<file path="config.mk">
export PLATFORM = asap7
export DESIGN_NAME = hilo_mul_controller
export DESIGN_NICKNAME = d
export VERILOG_FILES = /design/src/rtl/hilo_mul_controller_pkg.sv /design/src/rtl/hilo_mul_controller_shift_add_step.sv /design/src/rtl/hilo_mul_controller.sv
export SDC_FILE = /design/constraint.sdc
export NUM_CORES = 1
export LEC_CHECK = 0
export BUFFER_PORTS_ARGS = -buffer_cell BUFx2_ASAP7_75t_R
export CORE_MARGIN = 1.5
export CORE_UTILIZATION = 45
export CORNER = TC
export DETAILED_ROUTE_END_ITERATION = 7
export PLACE_DENSITY_LB_ADDON = 0.12
export SKIP_LAST_GASP = 1
export SYNTH_ARGS = -nofsm -noshare
export SYNTH_HDL_FRONTEND = slang
export SYNTH_SLANG_ARGS = --single-unit
</file>
<file path="constraint.sdc">
# times in ps, capacitances in fF
create_clock -name clk -period 490 [get_ports clk]
set_input_delay 98 -clock clk [delete_from_list [all_inputs] [get_ports clk]]
set_output_delay 98 -clock clk [all_outputs]
set_load 2 [all_outputs]
</file>
<file path="src/rtl/hilo_mul_controller_pkg.sv">
// Shared encodings for the multu/mfhi/mflo controller and the instruction decoder.
package hilo_mul_controller_pkg;

    localparam logic [1:0] IDLE   = 2'd0;
    localparam logic [1:0] RUN    = 2'd1;
    localparam logic [1:0] COMMIT = 2'd2;

    // alucontrol codes the decoder emits for the HI/LO instructions
    localparam logic [2:0] ALU_MULTU = 3'b011;
    localparam logic [2:0] ALU_MFHI  = 3'b100;
    localparam logic [2:0] ALU_MFLO  = 3'b101;

endpackage

</file>
<file path="src/rtl/hilo_mul_controller_shift_add_step.sv">
// One shift-add multiply iteration: conditional add into the upper half of P, then logical shift right.
module shift_add_step #(
    parameter int WIDTH = 32
) (
    input  logic [2*WIDTH:0] p_in,
    input  logic [WIDTH-1:0] mcand,
    output logic [2*WIDTH:0] p_out
);

    logic [WIDTH:0] upper;

    // Upper field is WIDTH+1 bits so the carry out of the add survives the shift.
    always_comb begin
        upper = p_in[2*WIDTH:WIDTH];
        if (p_in[0]) begin
            upper = p_in[2*WIDTH:WIDTH] + {1'b0, mcand};
        end
        p_out = {1'b0, upper, p_in[WIDTH-1:1]};
    end

endmodule

</file>
<file path="src/rtl/hilo_mul_controller.sv">
// Sequencer for multu (32-step shift-add) owning HI/LO, with core stall for dependent HI/LO accesses.
module hilo_mul_controller
    import hilo_mul_controller_pkg::*;
#(
    parameter int WIDTH = 32
) (
    input  logic             clk,
    input  logic             reset,
    input  logic             start,
    input  logic [WIDTH-1:0] srca,
    input  logic [WIDTH-1:0] srcb,
    input  logic             rd_hi,
    input  logic             rd_lo,
    output logic             stall,
    output logic             busy,
    output logic [WIDTH-1:0] rdata,
    output logic [WIDTH-1:0] hi,
    output logic [WIDTH-1:0] lo
);

    localparam int CW = $clog2(WIDTH);

    logic [1:0]       state;
    logic [1:0]       state_next;
    logic [WIDTH-1:0] mcand;
    logic [2*WIDTH:0] p;
    logic [2*WIDTH:0] p_step;
    logic [CW-1:0]    count;

    shift_add_step #(.WIDTH(WIDTH)) u_step (
        .p_in  (p),
        .mcand (mcand),
        .p_out (p_step)
    );

    assign stall = (start | rd_hi | rd_lo) & (state != IDLE);
    assign rdata = rd_hi ? hi : lo;

    always_comb begin
        state_next = state;
        case (state)
            IDLE:    if (start) state_next = RUN;
            RUN:     if (count == CW'(WIDTH - 1)) state_next = COMMIT;
            COMMIT:  state_next = IDLE;
            default: state_next = IDLE;
        endcase
    end

    always_ff @(posedge clk) begin
        if (reset) begin
            state <= IDLE;
            busy  <= 1'b0;
            mcand <= '0;
            p     <= '0;
            count <= '0;
            hi    <= '0;
            lo    <= '0;
        end else begin
            state <= state_next;
            busy  <= (state_next != IDLE);
            case (state)
                IDLE: begin
                    if (start) begin
                        mcand <= srca;
                        p     <= {{(WIDTH + 1){1'b0}}, srcb};
                        count <= '0;
                    end
                end
                RUN: begin
                    p     <= p_step;
                    count <= count + 1'b1;
                end
                COMMIT: begin
                    hi <= p[2*WIDTH-1:WIDTH];
                    lo <= p[WIDTH-1:0];
                end
                default: ;
            endcase
        end
    end

endmodule
</file>
<file path="asap7_excerpts/config.mk">
# From asap7/config.mk (excerpt)
# A value set with ?= is a default, which the design's own settings replace.
export DONT_USE_CELLS          = *x1p*_ASAP7* *xp*_ASAP7*
export DONT_USE_CELLS          += SDF* ICG*
export MIN_ROUTING_LAYER       ?= M2
export MIN_CLK_ROUTING_LAYER   ?= M4
export MAX_ROUTING_LAYER       ?= M7
</file>
<file path="asap7_excerpts/tech.lef">
# From asap7/lef/asap7_tech_1x_201209.lef (excerpt)
LAYER M2
  TYPE ROUTING ;
  DIRECTION HORIZONTAL ;
  WIDTH 0.018 ;
  PITCH 0.045 0.036 ;
END M2
LAYER M3
  TYPE ROUTING ;
  DIRECTION VERTICAL ;
  PITCH 0.036 ;
  WIDTH 0.018 ;
END M3
LAYER M4
  TYPE ROUTING ;
  DIRECTION HORIZONTAL ;
  PITCH 0.048 ;
  WIDTH 0.024 ;
END M4
LAYER M5
  TYPE ROUTING ;
  DIRECTION VERTICAL ;
  PITCH 0.048 ;
  WIDTH 0.024 ;
END M5
LAYER M6
  TYPE ROUTING ;
  DIRECTION HORIZONTAL ;
  PITCH 0.064 ;
  WIDTH 0.032 ;
END M6
LAYER M7
  TYPE ROUTING ;
  DIRECTION VERTICAL ;
  PITCH 0.064 ;
  WIDTH 0.032 ;
  TYPE ROUTING ;
  DIRECTION VERTICAL ;
END M7
# From asap7/lef/asap7sc7p5t_28_R_1x_220121a.lef (excerpt)
SITE asap7sc7p5t
  CLASS CORE ;
  SIZE 0.054 BY 0.270 ;
END asap7sc7p5t
</file>
<file path="asap7_excerpts/setRC.tcl">
# From asap7/setRC.tcl (excerpt)
# Resistance in kohm and capacitance in fF, per um of wire. Final timing uses extracted values instead.
set_layer_rc -layer M2 -resistance 4.62311E-02 -capacitance 1.84542E-01
set_layer_rc -layer M3 -resistance 3.63251E-02 -capacitance 1.53955E-01
set_layer_rc -layer M4 -resistance 2.03083E-02 -capacitance 1.89434E-01
set_layer_rc -layer M5 -resistance 1.93005E-02 -capacitance 1.71593E-01
set_layer_rc -layer M6 -resistance 1.18619E-02 -capacitance 1.76146E-01
set_layer_rc -layer M7 -resistance 1.25311E-02 -capacitance 1.47030E-01
set_wire_rc -signal -resistance 3.23151E-02 -capacitance 1.73323E-01
set_wire_rc -clock -resistance 5.13971E-02 -capacitance 1.44549E-01
</file>
<file path="asap7_excerpts/cells.lib">
/* Parts of the Liberty data used for synthesis and timing (excerpt, values as in the source). It
   holds, for a selection of cell families, the type with the most instances after synthesis of the
   first run. It also covers part of the worst setup path after layout of the first run. Delay
   tables are given for some arcs of that path. Units and nominal conditions, the same in each file,
   are given once. Everything else is left out. */
/* asap7/lib/NLDM/asap7sc7p5t_INVBUF_RVT_TT_nldm_220122.lib.gz */
library (asap7sc7p5t_INVBUF_RVT_TT_nldm_211120) {
  delay_model : table_lookup;
  capacitive_load_unit (1,ff);
  leakage_power_unit : "1pW";
  time_unit : "1ps";
  voltage_unit : "1V";
  nom_temperature : 25;
  nom_voltage : 0.7;
  operating_conditions (PVT_0P7V_25C) {
    process : 1;
    temperature : 25;
    voltage : 0.7;
  }
  cell (INVx1_ASAP7_75t_R) {
    area : 0.04374;
    leakage_power () {
      value : 51.1588;
    }
    pin (Y) {
      direction : output;
      function : "!A";
      max_capacitance : 46.08;
    }
    pin (A) {
      direction : input;
      capacitance : 0.619928;
      rise_capacitance : 0.619928;
      fall_capacitance : 0.619647;
    }
  }
}
/* asap7/lib/NLDM/asap7sc7p5t_OA_RVT_TT_nldm_211120.lib.gz */
library (asap7sc7p5t_OA_RVT_TT_nldm_211120) {
  lu_table_template (delay_template_7x7_x1) {
    variable_1 : input_net_transition;
    variable_2 : total_output_net_capacitance;
  }
  cell (OA211x2_ASAP7_75t_R) {
    area : 0.11664;
    leakage_power () {
      value : 158.446;
    }
    pin (Y) {
      direction : output;
      function : "(A1 * B * C) + (A2 * B * C)";
      max_capacitance : 92.16;
    }
    pin (A1) {
      direction : input;
      capacitance : 0.488092;
      rise_capacitance : 0.483123;
      fall_capacitance : 0.488092;
    }
    pin (A2) {
      direction : input;
      capacitance : 0.516908;
      rise_capacitance : 0.516651;
      fall_capacitance : 0.516908;
    }
    pin (B) {
      direction : input;
      capacitance : 0.393812;
      rise_capacitance : 0.393812;
      fall_capacitance : 0.387549;
    }
    pin (C) {
      direction : input;
      capacitance : 0.404454;
      rise_capacitance : 0.404454;
      fall_capacitance : 0.395856;
    }
  }
  cell (OA21x2_ASAP7_75t_R) {
    area : 0.10206;
    pin (Y) {
      direction : output;
      function : "(A1 * B) + (A2 * B)";
      max_capacitance : 92.16;
      timing () {
        related_pin : "A2";
        timing_sense : positive_unate;
        timing_type : combinational;
        cell_fall (delay_template_7x7_x1) {
          index_1 ("5, 10, 20, 40, 80, 160, 320");
          index_2 ("1.44, 2.88, 5.76, 11.52, 23.04, 46.08, 92.16");
          values ( \
            "23.7496, 27.2029, 32.9431, 43.0255, 62.0723, 99.6304, 174.522", \
            "25.1128, 28.5773, 34.3032, 44.415, 63.4473, 101.005, 175.893", \
            "28.2634, 31.7266, 37.4671, 47.5623, 66.6215, 104.268, 179.098", \
            "34.282, 37.7652, 43.53, 53.5663, 72.6427, 110.264, 185.039", \
            "42.9291, 46.6267, 52.5942, 62.9456, 82.053, 119.585, 194.456", \
            "55.0393, 59.0121, 65.3016, 75.7632, 95.0174, 132.842, 207.39", \
            "71.4792, 75.9554, 82.7653, 93.5677, 112.82, 150.28, 225.441" \
          );
        }
      }
    }
    pin (A1) {
      direction : input;
      capacitance : 0.554684;
      rise_capacitance : 0.547145;
      fall_capacitance : 0.554684;
    }
    pin (A2) {
      direction : input;
      capacitance : 0.584891;
      rise_capacitance : 0.583924;
      fall_capacitance : 0.584891;
    }
    pin (B) {
      direction : input;
      capacitance : 0.572654;
      rise_capacitance : 0.572654;
      fall_capacitance : 0.565111;
    }
  }
}
/* asap7/lib/NLDM/asap7sc7p5t_SEQ_RVT_TT_nldm_220123.lib */
library (asap7sc7p5t_SEQ_RVT_TT_nldm_220123) {
  lu_table_template (delay_template_7x7) {
    variable_1 : input_net_transition;
    variable_2 : total_output_net_capacitance;
  }
  cell (DFFHQNx1_ASAP7_75t_R) {
    area : 0.2916;
    leakage_power () {
      value : 229.737;
    }
    pin (QN) {
      direction : output;
      function : "IQN";
      max_capacitance : 46.08;
      timing () {
        related_pin : "CLK";
        timing_sense : non_unate;
        timing_type : rising_edge;
        cell_rise (delay_template_7x7) {
          index_1 ("5, 10, 20, 40, 80, 160, 320");
          index_2 ("0.72, 1.44, 2.88, 5.76, 11.52, 23.04, 46.08");
          values ( \
            "46.8856, 51.7585, 59.6949, 73.0025, 96.6372, 142.289, 233.065", \
            "48.6113, 53.4897, 61.4278, 74.7336, 98.3684, 144.016, 234.801", \
            "51.8696, 56.7494, 64.6866, 77.9935, 101.628, 147.28, 238.056", \
            "57.2704, 62.1524, 70.0953, 83.3979, 107.046, 152.682, 243.462", \
            "64.7174, 69.5804, 77.5282, 90.8352, 114.478, 160.117, 250.894", \
            "74.8327, 79.7006, 87.6505, 100.964, 124.6, 170.263, 261.046", \
            "88.0252, 92.9301, 100.866, 114.184, 137.832, 183.475, 274.383" \
          );
        }
      }
    }
    pin (CLK) {
      direction : input;
      capacitance : 0.474736;
      rise_capacitance : 0.474467;
      fall_capacitance : 0.474736;
    }
    pin (D) {
      direction : input;
      capacitance : 0.558822;
      rise_capacitance : 0.558822;
      fall_capacitance : 0.555706;
    }
    ff (IQN,IQNN) {
      clocked_on : "CLK";
      next_state : "!D";
    }
  }
}
/* asap7/lib/NLDM/asap7sc7p5t_SIMPLE_RVT_TT_nldm_211120.lib.gz */
library (asap7sc7p5t_SIMPLE_RVT_TT_nldm_211120) {
  cell (NAND2x1_ASAP7_75t_R) {
    area : 0.08748;
    leakage_power () {
      value : 91.2355;
    }
    pin (Y) {
      direction : output;
      function : "(!A) + (!B)";
      max_capacitance : 46.08;
    }
    pin (A) {
      direction : input;
      capacitance : 0.990183;
      rise_capacitance : 0.990183;
      fall_capacitance : 0.953971;
    }
    pin (B) {
      direction : input;
      capacitance : 0.990331;
      rise_capacitance : 0.988843;
      fall_capacitance : 0.990331;
    }
  }
}
</file>
**After elaboration in Yosys (flattened, before gate mapping)**

Cells that the tools add are included.

- Add/subtract/negate cells: 2
- Equality and inequality tests: 4
- Mux-type cells: 9
- Bitwise logic cells: 3
- Reduce and logical (&&, ||, !) cells: 6

Operators with widths:

| operator | number |
|---|---|
| $pmux 65 s2 | 1 |
| $mux 65 | 1 |
| $add 33x32->33 | 1 |
| $mux 33 | 1 |
| $mux 32 | 1 |
| $pmux 5 s2 | 1 |
| $reduce_bool 2->1 | 3 |
| $add 5x1->5 const B | 1 |
| $eq 5x5->1 const B | 1 |
| $mux 5 | 1 |
| $mux 2 | 2 |
| $pmux 2 s2 | 1 |
| $reduce_and 2->1 | 2 |
| $eq 2x1->1 const B | 1 |
| $eq 2x2->1 const B | 1 |
| $logic_not 2->1 | 1 |
| $ne 2x2->1 const B | 1 |
| $or 1x1->1 | 2 |
| $and 1x1->1 | 1 |

- Bits in registers: 169
- Output and inout port bits: 98

**Longest topological paths before layout**

Gate-level depths: netlist of the first run.

- Word-level depth: 4
- Mapped depth: 11

**Cells and area by module**

Synthesis of the first run repeated with hierarchy kept, for this count alone.

- Cell total of the unflattened synthesis: 1275
- Area, all modules: 152.769 µm²

Modules (own cells, without submodules):

| module | instances | cells an instance | area an instance (µm²) | sequential area each (µm²) |
|---|---|---|---|---|
| hilo_mul_controller | 1 | 828 | 104.845 | 49.280 |
| shift_add_step | 1 | 447 | 47.924 | 0.000 |

**Least setup slack after synthesis of the first run**

OpenSTA, ideal clock, no wires.

- Path type: register -> register
- From: register p[32]
- To: register p[47]
- Setup time: 20.5 ps
- Arrival time: 364.4 ps
- Data required time: 469.5 ps
- Slack: 105.2 ps
- Stages on the path, launching flop included: 12
- Buffers on the path: 0
- Period minus slack after synthesis: 384.8 ps
- Path through: DFFHQNx1 NOR2x1 FAx1 OAI21x1 AO211x2 NAND3x1 AO21x1 AND3x1 XNOR2x2 AND2x2 XNOR2x2 AO32x1

- Longest elaborated chain between the ends: 3

Ends and longest elaborated chain:

| what | RTL line | text |
|---|---|---|
| start: declaration | hilo_mul_controller.sv:26 | `logic [2*WIDTH:0] p;` |
| start signal: assignment | hilo_mul_controller.sv:65 | `p <= {{(WIDTH + 1){1'b0}}, srcb};` |
| start signal: assignment | hilo_mul_controller.sv:70 | `p <= p_step;` |
| $add 33x32->33 | hilo_mul_controller_shift_add_step.sv:16 | `upper = p_in[2*WIDTH:WIDTH] + {1'b0, mcand};` |
| $mux 33 | hilo_mul_controller_shift_add_step.sv:15 | `if (p_in[0]) begin` |
| $pmux 65 s2 | hilo_mul_controller.sv:61 | `case (state)` |

Every way passes these cells.
A chain may end at the register's enable or synchronous reset.

**Worst setup path after layout of the first run**

- From: register state[0]
- To: output port stall

- Longest elaborated chain between the ends: 2

Ends and longest elaborated chain:

| what | RTL line | text |
|---|---|---|
| start: declaration | hilo_mul_controller.sv:23 | `logic [1:0] state;` |
| start signal: assignment | hilo_mul_controller.sv:59 | `state <= state_next;` |
| $reduce_bool 2->1 | hilo_mul_controller.sv:36 | `assign stall = (start \| rd_hi \| rd_lo) & (state != IDLE);` |
| $and 1x1->1 | hilo_mul_controller.sv:36 |  |
| end: declaration | hilo_mul_controller.sv:14 | `output logic stall,` |

Every way passes these cells.

**Use of the excerpt's cells after synthesis of the first run**

Instances and area:

| cell type | number | total area (µm²) |
|---|---|---|
| DFFHQNx1 | 168 | 48.989 |
| INVx1 | 134 | 5.861 |
| NAND2x1 | 123 | 10.760 |
| OA211x2 | 121 | 14.113 |
| OA21x2 | 74 | 7.552 |
| other types (36) | 600 | 65.800 |
| total | 1220 | 153.075 |

**Slew, load and delay along the final worst setup path of the first run**

Extracted parasitics: loads include the wires, and delays are computed at the effective capacitance, not at the whole load.

- Path type: register -> output
- Clock arrival at the launching flip-flop: 87.9 ps

Arc by arc:

| cell type | pins | edge in and out | wire delay to the input (ps) | slew at the input (ps) | fanout | output load (fF) | cell delay (ps) | output arrival (ps) |
|---|---|---|---|---|---|---|---|---|
| DFFHQNx1 | CLK -> QN | rise -> rise | 0.0 | 17.8 | 16 | 12.02 | 102.1 | 190.0 |
| INVx1 | A -> Y | rise -> fall | 0.8 | 118.0 | 16 | 10.82 | 76.0 | 266.8 |
| OA21x2 | A2 -> Y | fall -> fall | 0.8 | 100.6 | 1 | 1.76 | 46.7 | 314.4 |
| BUFx2 | A -> Y | fall -> fall | 0.5 | 15.5 | 1 | 2.17 | 23.6 | 338.5 |

- Arrival time: 338.7 ps
- Data required time: 392.0 ps
- Slack: 53.3 ps

==> results.toml, run 1 <==
[run_status]
status = "finished, final reports clean"

[clock_network]
h-tree-depth = 4
cts_resized = 0
cts_hold_buf = 0
cts_made_buffers = 17
cts.sinks = 168
clockBufferDepth = 2
path_clk_slew_ps = 18
cts_setup_buffers = 0
clock_latency_ps = 89
cts_root_buf = "BUFx4"
cts_tree = "built"

[timing]
maxSlewViolCount = 0
finalCriticalPeriod_ps = 436.7
finalSetupTns_ps = 0
rsz0062_at_grt = "false"
worst_pin_slew_ps = 204.2
setup_viol = 0
finalWorstSetupSlack_ps = 53.31
max_freq_ghz = 2.290
finClkSkew_ps = 6.241
hold_violations = 0
finalCritPeriodShare = 0.8912
max_slew_margin = 0.3618

[synth]
synth.cell_area_sq_um = 153.1
avgSynthCellArea_sq_um = 0.1255
yosys-top-cells-count = "DFFHQNx1, INVx1, NAND2x1"
ys_types = 41
yosysWarnings = 1
async_flop_share = 0
yosys_register_bits = 168
yosysSeqAreaShare = 0.3200
netlist.top_cell.by_area = "DFFHQNx1"
ys_top_cells_by_area = "DFFHQNx1, OA211x2, NAND2x1"
synth.top_cell.area_share = 0.3200
synthFlopType = "DFFHQNx1"
postSynthNetCount = 1290
yosysMostFrequentCell = "DFFHQNx1"
netlist_instances = 1220

[setup_path]
start_kind = "register"
critPathMaxStageDelay_ps = 102
critPathRequiredTime_ps = 392
setup.worst_path.end_class = "output pin"
crit_slowest_cell = "DFFHQNx1"
crit_fanout = 16
crit_type = "reg -> out"
cp.arrival_ps = 339
path_cells = "INVx1 > OA21x2 > BUFx2"

[floorplan]
start_util = 0.4595
die_width_um = 21.44
core_area_sq_um = 333.1
rows = 67
io_pins = 167
die_h_um = 21.44
die_area_sq_um = 459.8

[layout]
n_antenna_cell = 0
fillers = 1806
syn_to_final_growth_pct = 9.487
postLayoutCoreUtil = 0.5031
drive_gt1_frac = 0.4379
layout.cells.non_filler = 1454
nets = 1377

[global_route]
busiest_layer = "M2"
gr-usage-m2 = 0.2287
grt_pass1_wl_um = 5739
grt_usage = 0.09896
gr-usage-m3 = 0.1993
grt_start_max_net_pins = 63
overflow = 0
first_global_vias = 10050
grt_use_m4 = 0.02991

[detailed_routing]
vias = 11390
route.detailed.drc = 0
wirelength_um = 3799
drt_iter0_markers = 376
firstDrtPassIters = 4
viasPerCell = 7.834
ant_nets = 0
avgRoutedWirePerCell_um = 2.613

[run]
drv_cap = 0

[place]
hpwl_um = 2844
io_buffers = 166
routabilityCongestion = 0.5818
placed_cells = 1422
pre_cts_ws_ps = 77.15

[power_and_ir_drop]
seq_power_share = 0.461
p_sw_mw = 0.2677
swShare = 0.2741
p_total_mw = 0.9764
clkPwrFrac = 0.389
p_per_area_nw_per_um2 = 5826
p_int_mw = 0.7086
p_leak_nw = 159.6
ir_drop_uv = 2307
p_comb_frac = 0.150

[hold_path]
holdCritPathClass = "in -> reg"
final cells by class:
class | instances | area [sq um] | area share
Clock buffer | 26 | 4.972 | 0.02967
Clock inverter | 6 | 0.5978 | 0.003567
Inverter | 134 | 5.890 | 0.03515
Multi-Input combinational cell | 801 | 89.30 | 0.5328
Sequential cell | 168 | 48.99 | 0.2923
Tap cell | 134 | 3.907 | 0.02331
Timing Repair Buffer | 185 | 13.94 | 0.08317
placed cells by master, fill, tap and decap left out, types with 17 or more instances in the layout:
cell        n
INVx1     133
XNOR2x2    34
BUFx2     170
XOR2x2     34
OAI22x1    24
BUFx10     17
AND2x2     47
AND4x1     19
OR3x1      42
OA211x2   121
NOR2x1     40
OA21x2     74
AO21x1     45
DFFHQNx1  168
AO32x1     34
AOI211x1   26
OAI21x1    23
OR2x2      29
AND3x1     23
NAND2x1   123
metal layers:
layer | vias to the layer above | wire length [um]
M1 | 4383 | -
M2 | 6291 | 1552
M6 | 0 | 0
M7 | - | 0
M5 | 0 | 99
M4 | 119 | 295
M3 | 598 | 1851
flip-flops by register name (all words and copies together), names as in the netlist:
register,cells
p,64
hi,32
lo,32
mcand,32
count,5
state,2
busy,1
critical path: cells and delay by family, from the launching register on:
| family | cells | cell delay (ps) |
|---|---|---|
| DFF | 1 | 102 |
| buffers and inverters | 2 | 100 |
| AOI/OAI and AO/OA | 1 | 47 |
stage by stage:
stage	area, sq um	hold WS, ps
2_1_floorplan	153.1	61.16
3_3_place_gp	162.0	62.93
3_5_place_dp	162.0	63.23
4_1_cts	167.6	35.99
5_1_grt	167.6	32.71
6_report	167.6	40.08
logic make-up (layout without fill, tap and decap cells):
group,count (synthesis),in the layout,share of synthesized area
flip-flops,168,168,0.3200
XOR/XNOR,72,72,0.07582
buffers and inverters,251,351,0.09668
adder cells (fa/ha/maj),12,12,0.01076
AO/OA/AOI/OAI,381,381,0.2988
AND/OR/NAND/NOR,336,336,0.1979
power groups by stage:
| stage | registers (mW) | logic (mW) | clock network, mW |
|---|---|---|---|
| after floorplan | 0.450 | 0.138 | 0 |
| after global placement | 0.464 | 0.147 | 0 |
| after detailed placement | 0.464 | 0.147 | 0 |
| after CTS | 0.450 | 0.147 | 0.384 |
| after global routing | 0.451 | 0.154 | 0.395 |
| final | 0.450 | 0.147 | 0.379 |
path summary, 6_finish.rpt:
kind	startpoint	end	slack (ps)	depth (start not counted)
min	srca[4]	mcand[4]$_SDFFE_PP0P_	40	2
max reg2reg	p[33]$_SDFFE_PP0P_	p[57]$_SDFFE_PP0P_	73	11
max	state[0]$_SDFF_PP0_	stall	53	3
min reg2reg	p[11]$_SDFFE_PP0P_	p[10]$_SDFFE_PP0P_	59	1
No activity file was read; power rests on OpenSTA's default activity.
==> run 2: changes to the inputs <==
--- a/config.mk
+++ b/config.mk
@@ -11,6 +11,7 @@
 export CORNER = TC
 export DETAILED_ROUTE_END_ITERATION = 7
 export PLACE_DENSITY_LB_ADDON = 0.12
+export RECOVER_POWER = 50
 export SKIP_LAST_GASP = 1
 export SYNTH_ARGS = -nofsm -noshare
 export SYNTH_HDL_FRONTEND = slang
==> results.toml, run 2 (synthesis results as in run 1) <==
[global_route]
gr-usage-m2 = 0.2287
grt_pass1_wl_um = 5739
busiest_layer = "M2"
gr-usage-m3 = 0.1993
grt_use_m4 = 0.02991
grt_usage = 0.09896
grt_start_max_net_pins = 63
overflow = 0
first_global_vias = 10050

[detailed_routing]
route.detailed.drc = 0
drt_iter0_markers = 372
viasPerCell = 7.839
avgRoutedWirePerCell_um = 2.611
wirelength_um = 3797
firstDrtPassIters = 4
vias = 11400
ant_nets = 0

[timing]
finalCriticalPeriod_ps = 435.7
max_slew_margin = 0.3603
finalSetupTns_ps = 0
maxSlewViolCount = 0
hold_violations = 0
finClkSkew_ps = 6.240
worst_pin_slew_ps = 204.7
setup_viol = 0
finalCritPeriodShare = 0.8891
rsz0062_at_grt = "false"
max_freq_ghz = 2.295

[layout]
top_register = "p"
syn_to_final_growth_pct = 9.420
nets = 1377
largest_reg_flops = 64
final_common_cell = "BUFx2"
fin_area_sq_um = 167.5
n_antenna_cell = 0
drive_gt1_frac = 0.4379
final_cell_mix = "BUFx2, DFFHQNx1, INVx1, NAND2x1, OA211x2"

[clock_network]
cts_setup_buffers = 0
clockBufferDepth = 2
cts_root_buf = "BUFx4"
h-tree-depth = 4
clock_latency_ps = 89
cts_made_buffers = 17
path_clk_slew_ps = 18
cts_hold_buf = 0
cts_tree = "built"
cts.sinks = 168
cts_resized = 0

[power_and_ir_drop]
p_leak_nw = 159.3
p_per_area_nw_per_um2 = 5826
p_total_mw = 0.9758
ir_drop_uv = 2307

[hold_path]
holdPathStages = 2
hp-start = "srca[4]"
holdCritPathClass = "in -> reg"
hold-path-endpoint = "mcand[4]$_SDFFE_PP0P_"

[setup_path]
reg2reg_slack_ps = 73
critPathRequiredTime_ps = 392
setup.worst_path.end_class = "output pin"
cp.arrival_ps = 338
r2r-end = "p[57]$_SDFFE_PP0P_"
crit_type = "reg -> out"
start_kind = "register"
crit_fanout = 16
r2r_start = "p[33]$_SDFFE_PP0P_"
reg2reg_depth = 11

[floorplan]
io_pins = 167
core_area_sq_um = 333.1
rows = 67
die_width_um = 21.44
die_h_um = 21.44
start_util = 0.4595
die_area_sq_um = 459.8

[place]
routabilityCongestion = 0.5818
place_area_sq_um = 162.0
hpwl_um = 2844
io_buffers = 166

[run]
drv_cap = 0

[run_status]
status = "finished, final reports clean"
[run 2: cell types whose count changed in the layout (fill, tap and decap cells not counted)]
cell	before	now
BUFx2	170	177
BUFx3	16	9
[run 2: final cells by class]
cell class | instances | area, sq um
clock buffers | 26 | 4.972
flip-flops and latches | 168 | 48.99
clock inverters | 6 | 0.5978
repair buffers | 185 | 13.84
inverters | 134 | 5.890
well taps | 134 | 3.907
fillers | 1805 | 165.6
multi-input cells | 801 | 89.30
[run 2: routing by layer]
metal / routed length [um] / vias up
M5: 99 / 0
M6: 0 / 0
M4: 301 / 119
M3: 1847 / 610
M7: 0 / -
M2: 1548 / 6286
M1: - / 4383
[run 2: report_power, final]
| part | leakage (nW) | switching, mW | internal [mW] | total (mW) |
|---|---|---|---|---|
| sequential | 37.2 | 0.0247 | 0.426 | 0.450 |
| combinational | 114 | 0.0777 | 0.0686 | 0.146 |
| clock | 8.06 | 0.165 | 0.214 | 0.379 |
[run 2: worst max-delay path: stages, from the launching register on]
cell and delay [ps]:
DFFHQNx1 102, INVx1 75, OA21x2 47, BUFx2 24
[run 2: per-stage QoR]
stage / util / std cells / hold slack [ps] / setup slack (ps)
floorplan: - / 1220 / 61.16 / 105.2
global placement: 0.4864 / 1422 / 62.93 / 83.51
detailed placement: 0.4864 / 1422 / 63.23 / 77.15
CTS: 0.5031 / 1454 / 35.99 / 49.17
global route: 0.5028 / 1454 / 32.71 / 30.81
finish: 0.5028 / 1454 / 40.05 / 54.34
[run 2: worst max-delay path by stage]
stage | start | end | slack, ps
floorplan | p[32]$_SDFFE_PP0P_ | p[47]$_SDFFE_PP0P_ | 105
global placement | p[33]$_SDFFE_PP0P_ | p[57]$_SDFFE_PP0P_ | 84
detailed placement | p[33]$_SDFFE_PP0P_ | p[57]$_SDFFE_PP0P_ | 77
CTS | state[0]$_SDFF_PP0_ | stall | 49
global route | state[0]$_SDFF_PP0_ | stall | 31
finish | state[0]$_SDFF_PP0_ | stall | 54
